This run uses the IHP SG13G2 PDK with a modified .lib file. The gates' delay, capacitance and power values were changed, so the results differ from those of the original IHP SG13G2. The other PDK files (.lef, .gds, wire RC) are unchanged.

## src/rtl/gate_checker_hold_timer.sv

```systemverilog
// Counts the cycles a vector has been held and flags the final hold cycle.
// HOLD is expected to lie in 2..255 so the count fits in 8 bits.
module hold_timer #(
  parameter int unsigned HOLD = 4
) (
  input  logic clk,
  input  logic rst,
  input  logic clear_i,
  input  logic enable_i,
  output logic last_o
);

  localparam logic [7:0] LAST_CNT = 8'(HOLD - 1);

  logic [7:0] holdCnt_q;
  logic [7:0] holdCnt_d;

  assign last_o = (holdCnt_q == LAST_CNT);

  // Wrap to zero after the last hold cycle so the next vector starts fresh
  always_comb begin
    holdCnt_d = holdCnt_q;
    if (clear_i) begin
      holdCnt_d = 8'd0;
    end else if (enable_i) begin
      holdCnt_d = last_o ? 8'd0 : holdCnt_q + 8'd1;
    end
  end

  // Counter register
  always_ff @(posedge clk) begin
    if (rst) begin
      holdCnt_q <= 8'd0;
    end else begin
      holdCnt_q <= holdCnt_d;
    end
  end

endmodule

```

## config.mk

```make
export PLATFORM = ihp-sg13g2
export DESIGN_NAME = hold_timer
export DESIGN_NICKNAME = d
export VERILOG_FILES = /design/src/rtl/gate_checker_hold_timer.sv
export SDC_FILE = /design/constraint.sdc
export NUM_CORES = 1
export LEC_CHECK = 0
export ABC_AREA = 1
export CORE_AREA = 18 18 81 84
export CTS_BUF_LIST = sg13g2_buf_4 sg13g2_buf_8
export DETAILED_ROUTE_END_ITERATION = 7
export DIE_AREA = 0 0 99 102
export DONT_BUFFER_PORTS = 1
export GPL_TIMING_DRIVEN = 0
export LIB_FILES = /design/modified/sg13g2_stdcell_typ_1p20V_25C.lib
export PLACE_DENSITY = 0.36
export SLEW_MARGIN = 20
export SYNTH_ARGS = -nofsm -noshare
export SYNTH_HDL_FRONTEND = slang
export SYNTH_SLANG_ARGS = --single-unit
```

## constraint.sdc

```tcl
create_clock -name clk -period 1.1 [get_ports clk]
set_input_delay 0.11 -clock clk [delete_from_list [all_inputs] [get_ports clk]]
set_output_delay 0.11 -clock clk [all_outputs]
set_load 0.005 [all_outputs]
```

## ihp-sg13g2_excerpts/config.mk

```make
# From ihp-sg13g2/config.mk (excerpt)
# A value set with ?= is a default, which the design's own settings replace.
export DONT_USE_CELLS += \
sg13g2_lgcp_1 \
sg13g2_sighold \
sg13g2_slgcp_1 \
sg13g2_dfrbp_2
export MIN_ROUTING_LAYER    ?= Metal2
export MAX_ROUTING_LAYER    ?= Metal5
```

## ihp-sg13g2_excerpts/tech.lef

```lef
# From ihp-sg13g2/lef/sg13g2_tech.lef (excerpt)
LAYER Metal1
  TYPE ROUTING ;
  DIRECTION HORIZONTAL ;
  PITCH 0.42 ;
  WIDTH 0.16 ;
END Metal1
LAYER Metal2
  TYPE ROUTING ;
  DIRECTION VERTICAL ;
  PITCH 0.48 ;
  WIDTH 0.20 ;
END Metal2
LAYER Metal3
  TYPE ROUTING ;
  DIRECTION HORIZONTAL ;
  PITCH 0.42 ;
  WIDTH 0.20 ;
END Metal3
LAYER Metal4
  TYPE ROUTING ;
  DIRECTION VERTICAL ;
  PITCH 0.48 ;
  WIDTH 0.20 ;
END Metal4
LAYER Metal5
  TYPE ROUTING ;
  DIRECTION HORIZONTAL ;
  PITCH 0.42 ;
  WIDTH 0.20 ;
END Metal5
# From ihp-sg13g2/lef/sg13g2_stdcell.lef (excerpt)
SITE CoreSite
  CLASS CORE ;
  SIZE 0.48 BY 3.78 ;
END CoreSite
```

## ihp-sg13g2_excerpts/setRC.tcl

```tcl
# From ihp-sg13g2/setRC.tcl (excerpt)
# kohm/um and pF/um, for estimates until the routed wires are extracted.
set_layer_rc -layer Metal2 -resistance 2.53519E-03 -capacitance 1.69121E-04
set_layer_rc -layer Metal3 -resistance 1.54329E-03 -capacitance 1.82832E-04
set_layer_rc -layer Metal4 -resistance 6.31424E-04 -capacitance 1.66454E-04
set_layer_rc -layer Metal5 -resistance 6.84051E-04 -capacitance 8.57431E-05
set_wire_rc -signal -resistance 2.07259E-03 -capacitance 1.73072E-04
set_wire_rc -clock -resistance 2.48603E-03 -capacitance 1.44812E-04
```

## ihp-sg13g2_excerpts/modified/cells.lib

```liberty
/* Modified .lib (not the original IHP SG13G2 values) */
/* An excerpt, not the whole library; the values are the modified ones that the flow read. Cells:
   for some kinds of gate, the type with the most instances after synthesis (run 1). Some cells of
   the worst setup path after layout (run 1) are included. Delay tables are given for some arcs of
   that path, cut to the rows and columns near its slews and loads. Further tables are examples,
   with their first few index points only. Other cells, attributes and tables are omitted. */
/* /design/modified/sg13g2_stdcell_typ_1p20V_25C.lib (modified) */
library (sg13g2_stdcell_typ_1p20V_25C) {
  delay_model : table_lookup;
  capacitive_load_unit (1,pf);
  leakage_power_unit : "1pW";
  time_unit : "1ns";
  voltage_unit : "1V";
  nom_voltage : 1.2;
  power_lut_template (POWER_7x7ds1) {
    variable_1 : input_transition_time;
    variable_2 : total_output_net_capacitance;
  }
  lu_table_template (TIMING_DELAY_7x7ds1) {
    variable_1 : input_net_transition;
    variable_2 : total_output_net_capacitance;
  }
  power_lut_template (passive_POWER_7x1ds1) {
    variable_1 : input_transition_time;
  }
  cell (sg13g2_a21oi_1) {
    area : 9.072;
    cell_leakage_power : 107.608;
    pin (Y) {
      direction : "output";
      function : "!((A1*A2)+B1)";
      max_capacitance : 0.3;
      timing () {
        related_pin : "A1";
        timing_sense : negative_unate;
        timing_type : combinational;
        cell_rise (TIMING_DELAY_7x7ds1) {
          index_1 ("0.0186, 0.0966");
          index_2 ("0.001, 0.0234");
          values ( \
            "0.0895985, 0.341323", \
            "0.138757, 0.403319" \
          );
        }
      }
    }
    pin (A1) {
      direction : "input";
      capacitance : 0.00322489;
    }
    pin (A2) {
      direction : "input";
      capacitance : 0.00326295;
    }
    pin (B1) {
      direction : "input";
      capacitance : 0.00307977;
    }
  }
  cell (sg13g2_and3_1) {
    area : 12.7008;
    cell_leakage_power : 77.7309;
    pin (X) {
      direction : "output";
      function : "(A*B*C)";
      max_capacitance : 0.3;
      timing () {
        related_pin : "A";
        timing_sense : positive_unate;
        timing_type : combinational;
        cell_rise (TIMING_DELAY_7x7ds1) {
          index_1 ("0.0186, 0.0966, 0.174");
          index_2 ("0.001, 0.0234");
          values ( \
            "0.11777, 0.216815", \
            "0.159427, 0.259142", \
            "0.189752, 0.291478" \
          );
        }
      }
    }
    pin (A) {
      direction : "input";
      capacitance : 0.00306822;
    }
    pin (B) {
      direction : "input";
      capacitance : 0.00304244;
    }
    pin (C) {
      direction : "input";
      capacitance : 0.0030522;
    }
  }
  cell (sg13g2_buf_4) {
    area : 14.5152;
    pin (X) {
      direction : "output";
      function : "A";
      max_capacitance : 1.2;
      timing () {
        related_pin : "A";
        timing_sense : positive_unate;
        timing_type : combinational;
        cell_fall (TIMING_DELAY_7x7ds1) {
          index_1 ("0.0966, 0.174");
          index_2 ("0.001, 0.0936, 0.156");
          values ( \
            "0.100844, 0.166706, 0.202631", \
            "0.12577, 0.193739, 0.229633" \
          );
        }
      }
    }
    pin (A) {
      direction : "input";
      capacitance : 0.00377619;
    }
  }
  cell (sg13g2_dfrbpq_1) {
    area : 48.9888;
    cell_leakage_power : 464.57;
    pin (Q) {
      direction : "output";
      function : "IQ";
      max_capacitance : 0.3;
    }
    pin (CLK) {
      direction : "input";
      capacitance : 0.0034621;
      internal_power () {
        rise_power (passive_POWER_7x1ds1) {
          index_1 ("0.0186, 0.0966");
          values ( \
            "0.013698, 0.013219" \
          );
        }
      }
    }
    pin (D) {
      direction : "input";
      capacitance : 0.00177452;
    }
    pin (RESET_B) {
      direction : "input";
      capacitance : 0.00635832;
    }
    ff (IQ,IQN) {
      clear : "RESET_B'";
      clocked_on : "CLK";
      next_state : "D";
    }
  }
  cell (sg13g2_dfrbpq_2) {
    area : 50.8032;
    pin (Q) {
      direction : "output";
      function : "IQ";
      max_capacitance : 0.6;
      timing () {
        related_pin : "CLK";
        timing_sense : non_unate;
        timing_type : rising_edge;
        cell_rise (TIMING_DELAY_7x7ds1) {
          index_1 ("0.0186, 0.0966");
          index_2 ("0.001, 0.0468");
          values ( \
            "0.294763, 0.421071", \
            "0.360849, 0.487142" \
          );
        }
      }
    }
    pin (CLK) {
      direction : "input";
      capacitance : 0.00347382;
    }
    pin (D) {
      direction : "input";
      capacitance : 0.0017791;
    }
    pin (RESET_B) {
      direction : "input";
      capacitance : 0.0064134;
    }
    ff (IQ,IQN) {
      clear : "RESET_B'";
      clocked_on : "CLK";
      next_state : "D";
    }
  }
  cell (sg13g2_inv_1) {
    area : 5.4432;
    cell_leakage_power : 57.9629;
    pin (Y) {
      direction : "output";
      function : "!(A)";
      max_capacitance : 0.3;
      timing () {
        related_pin : "A";
        timing_sense : negative_unate;
        timing_type : combinational;
        cell_rise (TIMING_DELAY_7x7ds1) {
          index_1 ("0.0186, 0.0966");
          index_2 ("0.001, 0.0234, 0.039");
          values ( \
            "0.0339318, 0.14008, 0.211426", \
            "0.0657251, 0.210175, 0.284364" \
          );
        }
      }
      internal_power () {
        related_pin : "A";
        rise_power (POWER_7x7ds1) {
          index_1 ("0.0186, 0.0966");
          index_2 ("0.001, 0.0234, 0.039");
          values ( \
            "0.002232, 0.00287022, 0.00286144", \
            "0.00223134, 0.00251495, 0.00262764" \
          );
        }
      }
    }
    pin (A) {
      direction : "input";
      capacitance : 0.00306817;
    }
  }
  cell (sg13g2_nand2_1) {
    area : 7.2576;
    cell_leakage_power : 77.9958;
    pin (Y) {
      direction : "output";
      function : "!(A*B)";
      max_capacitance : 0.3;
      internal_power () {
        related_pin : "B";
        rise_power (POWER_7x7ds1) {
          index_1 ("0.0186, 0.0966, 0.174");
          index_2 ("0.001, 0.0234, 0.039");
          values ( \
            "0.00249359, 0.0026822, 0.00265065", \
            "0.00229858, 0.00250818, 0.00251482", \
            "0.0024473, 0.00242935, 0.00247679" \
          );
        }
      }
    }
    pin (A) {
      direction : "input";
      capacitance : 0.00271277;
    }
    pin (B) {
      direction : "input";
      capacitance : 0.00279943;
    }
  }
  cell (sg13g2_nand2_2) {
    area : 10.8864;
    pin (Y) {
      direction : "output";
      function : "!(A*B)";
      max_capacitance : 0.6;
      timing () {
        related_pin : "A";
        timing_sense : negative_unate;
        timing_type : combinational;
        cell_fall (TIMING_DELAY_7x7ds1) {
          index_1 ("0.0186, 0.0966");
          index_2 ("0.001, 0.0468");
          values ( \
            "0.0280366, 0.129772", \
            "0.0491508, 0.171584" \
          );
        }
      }
    }
    pin (A) {
      direction : "input";
      capacitance : 0.00525612;
    }
    pin (B) {
      direction : "input";
      capacitance : 0.00537034;
    }
  }
  cell (sg13g2_nand3_1) {
    area : 9.072;
    pin (Y) {
      direction : "output";
      function : "!(A*B*C)";
      max_capacitance : 0.3;
      timing () {
        related_pin : "A";
        timing_sense : negative_unate;
        timing_type : combinational;
        cell_fall (TIMING_DELAY_7x7ds1) {
          index_1 ("0.0186, 0.0966");
          index_2 ("0.001, 0.0234");
          values ( \
            "0.0443689, 0.182045", \
            "0.0701148, 0.219252" \
          );
        }
      }
      timing () {
        related_pin : "B";
        timing_sense : negative_unate;
        timing_type : combinational;
        cell_fall (TIMING_DELAY_7x7ds1) {
          index_1 ("0.0186, 0.0966");
          index_2 ("0.001, 0.0234, 0.039");
          values ( \
            "0.0538479, 0.190529, 0.28446", \
            "0.0800939, 0.225296, 0.3197" \
          );
        }
      }
    }
    pin (A) {
      direction : "input";
      capacitance : 0.00270698;
    }
    pin (B) {
      direction : "input";
      capacitance : 0.00282892;
    }
    pin (C) {
      direction : "input";
      capacitance : 0.00280042;
    }
  }
  cell (sg13g2_nor2b_1) {
    area : 9.072;
    cell_leakage_power : 112.022;
    pin (Y) {
      direction : "output";
      function : "!(A+!B_N)";
      max_capacitance : 0.3;
      timing () {
        related_pin : "A";
        timing_sense : negative_unate;
        timing_type : combinational;
        cell_rise (TIMING_DELAY_7x7ds1) {
          index_1 ("0.0186, 0.0966, 0.174");
          index_2 ("0.001, 0.0234");
          values ( \
            "0.0402671, 0.19162", \
            "0.0664097, 0.23183", \
            "0.0805026, 0.269954" \
          );
        }
      }
    }
    pin (A) {
      direction : "input";
      capacitance : 0.00415134;
    }
    pin (B_N) {
      direction : "input";
      capacitance : 0.00321762;
    }
  }
  cell (sg13g2_nor2b_2) {
    area : 12.7008;
    pin (Y) {
      direction : "output";
      function : "!(A+!B_N)";
      max_capacitance : 0.6;
      timing () {
        related_pin : "A";
        timing_sense : negative_unate;
        timing_type : combinational;
        cell_rise (TIMING_DELAY_7x7ds1) {
          index_1 ("0.0186, 0.0966");
          index_2 ("0.001, 0.0468, 0.078");
          values ( \
            "0.035023, 0.190287, 0.293085", \
            "0.058488, 0.230557, 0.333515" \
          );
        }
      }
    }
    pin (A) {
      direction : "input";
      capacitance : 0.00805374;
    }
    pin (B_N) {
      direction : "input";
      capacitance : 0.00380627;
    }
  }
  cell (sg13g2_o21ai_1) {
    area : 9.072;
    cell_leakage_power : 77.2504;
    pin (Y) {
      direction : "output";
      function : "!((A1+A2)*B1)";
      max_capacitance : 0.3;
      timing () {
        related_pin : "A1";
        timing_sense : negative_unate;
        timing_type : combinational;
        cell_rise (TIMING_DELAY_7x7ds1) {
          index_1 ("0.0186, 0.0966");
          index_2 ("0.001, 0.0234");
          values ( \
            "0.0929097, 0.310842", \
            "0.132534, 0.355884" \
          );
        }
      }
    }
    pin (A1) {
      direction : "input";
      capacitance : 0.00357384;
    }
    pin (A2) {
      direction : "input";
      capacitance : 0.00354104;
    }
    pin (B1) {
      direction : "input";
      capacitance : 0.00340221;
    }
  }
  cell (sg13g2_tiehi) {
    area : 7.2576;
    cell_leakage_power : 38.3236;
    pin (L_HI) {
      direction : "output";
      function : "1";
    }
  }
}
```

Results with the modified .lib:
# Word level (Yosys, flattened, before mapping)
# Index checks and enable logic that the tools add are counted.
word_totals:
  reg_bits: 8
  in_bits: 4
  out_inout_bits: 1
  wordCells: 5
op_classes:
  add_sub_neg: 1
  eq_ne: 1
  mux: 1
  reduce_logical: 1
ops:
  columns: ["operator", "count"]
  rows:
  - ["$add 8x1->8 const B", 1]
  - ["$eq 8x2->1 const B", 1]
  - ["$mux 8", 1]
  - ["$reduce_or 2->1", 1]

# Depth between registers and ports, before layout
# Gate-level depths: netlist (run 1).
depth:
  depth_word: 2
  mapped_depth: 6
  ltp_nobuf: 6

# Worst setup path after synthesis (run 1)
# Ideal clock, no wire load.
synth_path:
  kind: "register to register"
  startpoint: "register holdCnt_q[0]"
  endpoint: "register holdCnt_q[7]"
  setup_ns: 0.217
  arrival_time_ns: 0.889
  required_time_ns: 0.883
  path_slack_ns: -0.006
  stages_incl_launch_ff: 7
  path_buffers: 0
  synth_period_minus_slack_ns: 1.106
  cell_sequence: "dfrbpq_1 -> nand3_1 -> nor2b_2 -> nand3_1 -> nand2_1 -> nand2_2 -> nor2b_1"
synth_between:
  elab_chain_len: 2
  elab_cells_between_ends: 3
  classes_between: "1 x add/sub; 1 x eq/ne; 1 x mux"
synth_rtl:
  columns: ["element", "line", "rtl"]
  rows:
  - ["start, declared", "15", "logic [7:0] holdCnt_q;"]
  - ["start signal, assigned", "35", "holdCnt_q <= holdCnt_d;"]
  - ["$add 8x1->8 / $eq 8x2->1 (equally long branches)", "26, 18", null]
  - ["$mux 8 *", "26", "holdCnt_d = last_o ? 8'd0 : holdCnt_q + 8'd1;"]
# Every way passes the cells marked *; elsewhere a longest branch is shown, timed or not.
# A chain may end at the register's enable or synchronous reset.

# Worst setup path in the final report (run 1)
# Ends and elaborated chain as after synthesis.

# Use of the excerpt's cells after synthesis (run 1)
synth_cell_usage:
  columns: ["cell", "count", "total_area_um2"]
  rows:
  - ["nand2_1", 10, 72.6]
  - ["inv_1", 9, 49.0]
  - ["dfrbpq_1", 8, 391.9]
  - ["nand3_1", 3, 27.2]
  - ["nor2b_1", 3, 27.2]
  - ["and3_1", 2, 25.4]
  - ["nand2_2", 2, 21.8]
  - ["nor2b_2", 1, 12.7]
  - ["a21oi_1", 1, 9.1]
  - ["o21ai_1", 1, 9.1]
  - ["tiehi", 1, 7.3]
  - ["other types (6)", 12, 116.1]
  - ["all cells", 53, 769.3]

# Worst setup path after layout (run 1), arc by arc
# Extracted parasitics: loads include the wires, and delays are computed at the effective capacitance, not at the whole load.
layout_launch:
  kind: "register to register"
  launch_clock_arrival_ns: 0.1670
layout_arcs:
  columns: ["cell", "arc", "edges", "wire_delay_in_ns", "input_transition_ns", "output_load_pF", "cell_delay_ns"]
  rows:
  - ["dfrbpq_2", "CLK->Q", "rise->rise", 0.0000, 0.0397, 0.0093, 0.3356]
  - ["nand3_1", "B->Y", "rise->fall", 0.0001, 0.0592, 0.0089, 0.1175]
  - ["buf_4", "A->X", "fall->fall", 0.0001, 0.1006, 0.0256, 0.1195]
  - ["nor2b_2", "A->Y", "fall->rise", 0.0004, 0.0358, 0.0113, 0.0761]
  - ["nand3_1", "A->Y", "rise->fall", 0.0001, 0.0736, 0.0065, 0.0984]
  - ["nand2_1", "A->Y", "fall->rise", 0.0000, 0.0837, 0.0059, 0.0589]
  - ["nand2_2", "A->Y", "rise->fall", 0.0000, 0.0457, 0.0046, 0.0440]
  - ["nor2b_1", "A->Y", "fall->rise", 0.0000, 0.0487, 0.0034, 0.0674]
layout_path_end:
  arrival_time_ns: 1.0851
  required_time_ns: 1.0514
  path_slack_ns: -0.0337

Results with the modified .lib:
==> results.json, run 1 <==
{
  "max_freq_ghz": 0.882,
  "fin_cells": 74,
  "outcome": "finished, violations left",
  "grt_overflow": 0,
  "io_pins": 5,
  "cts_htree_levels": 1,
  "metal2_length_um": 692,
  "vias": 361,
  "r2r_cells": 7,
  "syn_area_sq_um": 769,
  "grt_max_degree": 9,
  "min_period_ns": 1.13,
  "largest-register": "holdCnt_q",
  "wl_um": 1210,
  "clock_sink_count": 8,
  "slew_violations": 0,
  "synthTopCellsByArea": "dfrbpq_1 51%, nand2_1 9.4%, inv_1 6.4%",
  "synth_top_area_cell": "dfrbpq_1",
  "core_area_sq_um": 4010,
  "dr.pass1.iters": 4,
  "ys_warn_count": 1,
  "fp.dieH_um": 102,
  "violations": "setup timing",
  "critPathKind": "flop to flop",
  "grt_usage_pct": 1.96,
  "power.total_mw": 0.749,
  "timing.final.crit_share_pct": 103,
  "path_clk_slew_ns": 0.04,
  "finalHoldViolations": 0,
  "power.density_nw_per_um2": 773,
  "grt_antenna_before_repair": 0,
  "postSynthCellCount": 53,
  "nFillCells": 290,
  "cp-endpoint": "holdCnt_q[7]$_SDFFE_PP0P_",
  "r2r-start": "holdCnt_q[0]$_SDFFE_PP0P_",
  "setup_violations": 4,
  "r2r_slack_ns": -0.03,
  "wl_per_cell_um": 16.4,
  "gp_congestion": 0.448,
  "cts_made_buffers": 3,
  "dp_cells": 60,
  "hp-class": "input pin to flop",
  "tapCellCount": 0,
  "tightest_slew_ns": 0.214,
  "p_leak_nw": 128,
  "syn_to_final_growth_pct": 25.9,
  "hpwl_um": 900,
  "cap_violations": 0,
  "avgSynthCellArea_sq_um": 14.5,
  "clock_skew_ns": 0.00128,
  "die_w_um": 99,
  "route.metal3.wl_um": 515,
  "largest_register_ffs": 8,
  "clockBufferDepth": 2,
  "first_iter_violations": 15,
  "antenna_cells": 0,
  "rows": 17,
  "avgViaCountPerCell": 4.88,
  "drv_fanout": 0,
  "relSlewSlack_pct": 91.5,
  "layout-drive-gt1-share_pct": 21.6,
  "final_antenna_net_count": 0,
  "start_util_pct": 19.2,
  "whs_ns": 0.145,
  "reg_top3": "holdCnt_q: 8 flops",
  "grt_pass1_wl_um": 1970,
  "io_buffers": 0,
  "layout.nets": 80,
  "ir_drop_mv": 3.45,
  "cp-end-kind": "flop",
  "cts-root-buf": "buf_4",
  "startpoint_type": "flop",
  "final_area_sq_um": 969,
  "cts_tree": "built",
  "drc": 0,
  "min_path_cells": 3,
  "synth_seq_cells": 8,
  "cp.arrival_ns": 1.09,
  "cp.required_ns": 1.05,
  "synth-seq-area-share_pct": 50.9,
  "fin_ws_ns": -0.0337,
  "insertion_delay_ns": 0.17,
  "path_max_fanout": 4,
  "rsz0062_at_grt": "true",
  "grt_pass1_vias": 345,
  "wl_metal4_um": 5,
  "startpoint": "holdCnt_q[0]$_SDFFE_PP0P_",
  "reg2reg_to": "holdCnt_q[7]$_SDFFE_PP0P_",
  "die-area_sq_um": 10100,
  "tns_ns": -0.0734,
  "synth_top_area_share_pct": 50.9,
  "dpl_cell_area_sq_um": 820,
  "ys_types": 17
}
[worst min-delay path by stage]
stage            start                         to
6_report       clear_i  holdCnt_q[7]$_SDFFE_PP0P_
5_1_grt        clear_i  holdCnt_q[7]$_SDFFE_PP0P_
4_1_cts        clear_i  holdCnt_q[7]$_SDFFE_PP0P_
3_5_place_dp   clear_i  holdCnt_q[7]$_SDFFE_PP0P_
3_3_place_gp   clear_i  holdCnt_q[7]$_SDFFE_PP0P_
2_1_floorplan  clear_i  holdCnt_q[7]$_SDFFE_PP0P_
[per-layer routing]
metal   GRT usage, %  vias to the layer above  part of all wire, %
Metal4             0                        0                 0.41
Metal2          4.42                      152                   57
Metal5             0                        -                    0
Metal3          3.49                        2                   42
Metal1             -                      207                    -
[cell usage in the layout, fill, tap and decap left out, types with 3 or more instances in the layout]
master / count
buf_1: 10
nand2_1: 8
tiehi: 8
inv_1: 7
dfrbpq_1: 6
nand2_2: 4
buf_4: 4
nand4_1: 3
nand3_1: 3
nor2_2: 3
nor2b_1: 3
[Yosys cell counts]
library cell,instances
inv_1,9
a21oi_1,1
nor2_2,2
nand3_1,3
nor2b_2,1
nand2_2,2
nor3_1,1
and3_1,2
nor2_1,3
nand3b_1,1
o21ai_1,1
tiehi,1
dfrbpq_1,8
nor2b_1,3
nand2_1,10
nand2b_1,2
nand4_1,3
[critical path: stages, from the launching register on]
cell	delay (ns)
dfrbpq_2	0.34
nand3_1	0.12
buf_4	0.12
nor2b_2	0.08
nand3_1	0.10
nand2_1	0.06
nand2_2	0.04
nor2b_1	0.07
[cell families after synthesis]
family,share of synthesized area (%)
AOI/OAI and AO/OA,2.36
DFF,50.9
other,0.943
buffers and inverters,6.37
and+or+nand+nor,39.4
[where the power goes]
group          internal (mW)  total [mW]  switching [mW]
Clock                  0.167       0.242          0.0753
Combinational        0.00532      0.0150         0.00965
Sequential             0.491       0.492        0.000708
Total                  0.664       0.749          0.0856
[through the flow]
stage               setup slack (ns)  util (%)
CTS                          -0.0225      22.9
finish                       -0.0337      24.2
global placement              -0.177      20.5
floorplan                    0.00157         -
global route                  -0.155      24.2
detailed placement            -0.161      20.5
[area by class of cell]
cell class	instances	area [sq um]	area share (%)
Timing Repair Buffer	11	87.1	8.99
Multi-Input combinational cell	35	332	34.3
Tie cell	8	58.1	5.99
Sequential cell	8	396	40.8
Inverter	9	52.6	5.43
Clock buffer	3	43.5	4.49
[repair_timing]
item | 4_1_cts | 5_1_grt
setup buffers | 5 | 6
gates resized for setup | 4 | 3
cloned | 0 | 0
pin swaps | 1 | 4
hold buffers | 0 | 0
setup endpoints to repair | 6 | 7
Power figures use the tool's default switching activity.
==> run 2, diff against run 1 <==
CAP_MARGIN = 20   (was not set)
CTS_BUF_LIST = not set   (was sg13g2_buf_4 sg13g2_buf_8)
Results with the modified .lib:
==> run 2 against run 1 <==
  * Critical path depth stayed put
  * The flow still finishes with violations (setup timing)
  * Count of clock-buffer cells in the layout stayed put
  * Global-route usage is 0.14 points higher
  * Core utilization is 0.63 points lower
  * Routed wire length is 3.0% higher
  * Final cell count is 2.7% lower
  * Worst setup slack worse by 0.0061 ns
  * Via count is 1.7% lower
  * Sequential cell count stayed put
  * Non-clock buffer count is 2 lower
  * Clock power is 32% lower
  * Cell area is 2.6% lower
  * Highest routed layer unchanged
==> results.json, run 2 (same netlist as run 1, synthesis figures left out) <==
{
  "core_area_sq_um": 4010,
  "rsz0062_at_grt": "true",
  "grt_pass1_wl_um": 2100,
  "drc": 0,
  "grt_pass1_vias": 362,
  "dr.pass1.iters": 2,
  "grt_overflow": 0,
  "postCtsHoldBufs": 0,
  "antenna_cells": 0,
  "layout-drive-gt1-share_pct": 26.4,
  "reg_top3": "holdCnt_q: 8 flops",
  "path_clk_slew_ns": 0.06,
  "p_leak_nw": 129,
  "final_cell_mix": "8 x nand2_1, 8 x tiehi, 8 x buf_1, 6 x inv_1",
  "startpoint_type": "flop",
  "power.density_nw_per_um2": 709,
  "crit_top_cell": "nand2_1",
  "wl_per_cell_um": 17.3,
  "io_pins": 5,
  "tns_ns": -0.0812,
  "r2r_slack_ns": -0.04,
  "gp_congestion": 0.448,
  "setup_violations": 5,
  "whs_ns": 0.149,
  "cp-end-kind": "flop",
  "io_buffers": 0,
  "die_w_um": 99,
  "slew_violations": 0,
  "relSlewSlack_pct": 90.7,
  "finalHoldViolations": 0,
  "r2r_cells": 7,
  "power.internal_mw": 0.585,
  "wl_um": 1250,
  "slowest_delay_ns": 0.35,
  "worst-path-buf-inv": 2,
  "crit_family": "simple AND/OR/NAND/NOR gates",
  "violations": "setup timing",
  "path_max_fanout": 4,
  "fp.dieH_um": 102,
  "clock_skew_ns": 0.00383,
  "min_period_ns": 1.14,
  "cts_made_buffers": 3,
  "tapCellCount": 0,
  "cts_tree": "built",
  "critPathKind": "flop to flop",
  "rows": 17,
  "cp.required_ns": 1.05,
  "die-area_sq_um": 10100,
  "largest-register": "holdCnt_q",
  "cts-root-buf": "buf_2",
  "cts_htree_levels": 1,
  "start_util_pct": 19.2,
  "avgViaCountPerCell": 4.93,
  "hpwl_um": 900,
  "hp-class": "input pin to flop",
  "first_iter_violations": 8,
  "netSwitchingFraction_pct": 12.5,
  "drv_fanout": 0,
  "tightest_slew_ns": 0.234,
  "grt_usage_pct": 2.10,
  "fin_ws_ns": -0.0398,
  "combPwrFrac_pct": 2.4,
  "ir_drop_mv": 2.69,
  "layout.nets": 78,
  "min_path_cells": 3,
  "max_freq_ghz": 0.877,
  "crit_chain": "nand3_1 -> buf_4 -> nor2b_2 -> buf_1 -> nand2_1 -> nand2_1 -> nor2b_1",
  "pre_cts_ws_ns": -0.161,
  "crit_slowest_cell": "dfrbpq_2",
  "largest_register_ffs": 8,
  "clock_sink_count": 8,
  "vias": 355,
  "sequentialPowerShare_pct": 73.2,
  "reg2reg_to": "holdCnt_q[6]$_SDFFE_PP0P_",
  "clockBufferDepth": 2,
  "grt_max_degree": 9,
  "holdPathEnd": "holdCnt_q[6]$_SDFFE_PP0P_",
  "timing.final.crit_share_pct": 104,
  "cap_violations": 0,
  "syn_to_final_growth_pct": 22.6,
  "outcome": "finished, violations left",
  "final_antenna_net_count": 0,
  "cp.arrival_ns": 1.09,
  "nFillCells": 293,
  "r2r-start": "holdCnt_q[1]$_SDFFE_PP0P_",
  "clockPowerShare_pct": 24.4,
  "p_sw_mw": 0.0837,
  "hold_start": "clear_i",
  "grt_antenna_before_repair": 0,
  "insertion_delay_ns": 0.16,
  "power.total_mw": 0.669
}
run 2: changes by cell type in the layout (fill, tap and decap cells not counted), sizes merged:
cell  previous run  this run
buf             14        12
run 2: what timing repair did:
item                       CTS  global route
pin swaps                    3             3
setup buffers                5             5
setup endpoints to repair    7             7
resized for setup            5             5
run 2: through the flow:
stage                     util (%)  instance area (sq um)  instances
final                         23.5                    943         72
after global routing          23.5                    943         72
after CTS                     22.5                    902         68
after detailed placement      20.5                    820         60
after global placement        20.5                    820         60
after floorplan                  -                    820         60
run 2: worst max-delay path by stage:
stage | endpoint | depth (start not counted) | startpoint
after global routing | holdCnt_q[6]$_SDFFE_PP0P_ | 7 | holdCnt_q[1]$_SDFFE_PP0P_
after floorplan | holdCnt_q[7]$_SDFFE_PP0P_ | 6 | holdCnt_q[0]$_SDFFE_PP0P_
after detailed placement | holdCnt_q[7]$_SDFFE_PP0P_ | 6 | holdCnt_q[0]$_SDFFE_PP0P_
after global placement | holdCnt_q[7]$_SDFFE_PP0P_ | 6 | holdCnt_q[0]$_SDFFE_PP0P_
after CTS | holdCnt_q[7]$_SDFFE_PP0P_ | 7 | holdCnt_q[0]$_SDFFE_PP0P_
final | holdCnt_q[6]$_SDFFE_PP0P_ | 7 | holdCnt_q[1]$_SDFFE_PP0P_
run 2: final cells by class:
class,count,area (sq um),area share (%)
clock buffers,3,27.2,2.88
inverters,9,54.4,5.77
multi-input cells,35,332,35.2
flip-flops and latches,8,399,42.3
tie cells,8,58.1,6.15
repair buffers,9,72.6,7.69
run 2: power groups by stage:
stage	sequential (mW)	clock [mW]	combinational, mW
6_report	0.490	0.164	0.0158
5_1_grt	0.489	0.183	0.0182
4_1_cts	0.489	0.167	0.0151
3_5_place_dp	0.497	0	0.0129
3_3_place_gp	0.497	0	0.0130
2_1_floorplan	0.497	0	0.0110
run 2: layer usage:
| metal | global-route usage, % | wire [um] | vias to the layer above |
|---|---|---|---|
| Metal4 | 0 | 10 | 0 |
| Metal5 | 0 | 0 | - |
| Metal1 | - | - | 203 |
| Metal3 | 3.53 | 530 | 2 |
| Metal2 | 4.98 | 708 | 150 |
run 2: tightest hold or removal path, cell delays in order:
cell	delay, ns
nor2_2	0.07
nand2_2	0.05
nor2b_1	0.03
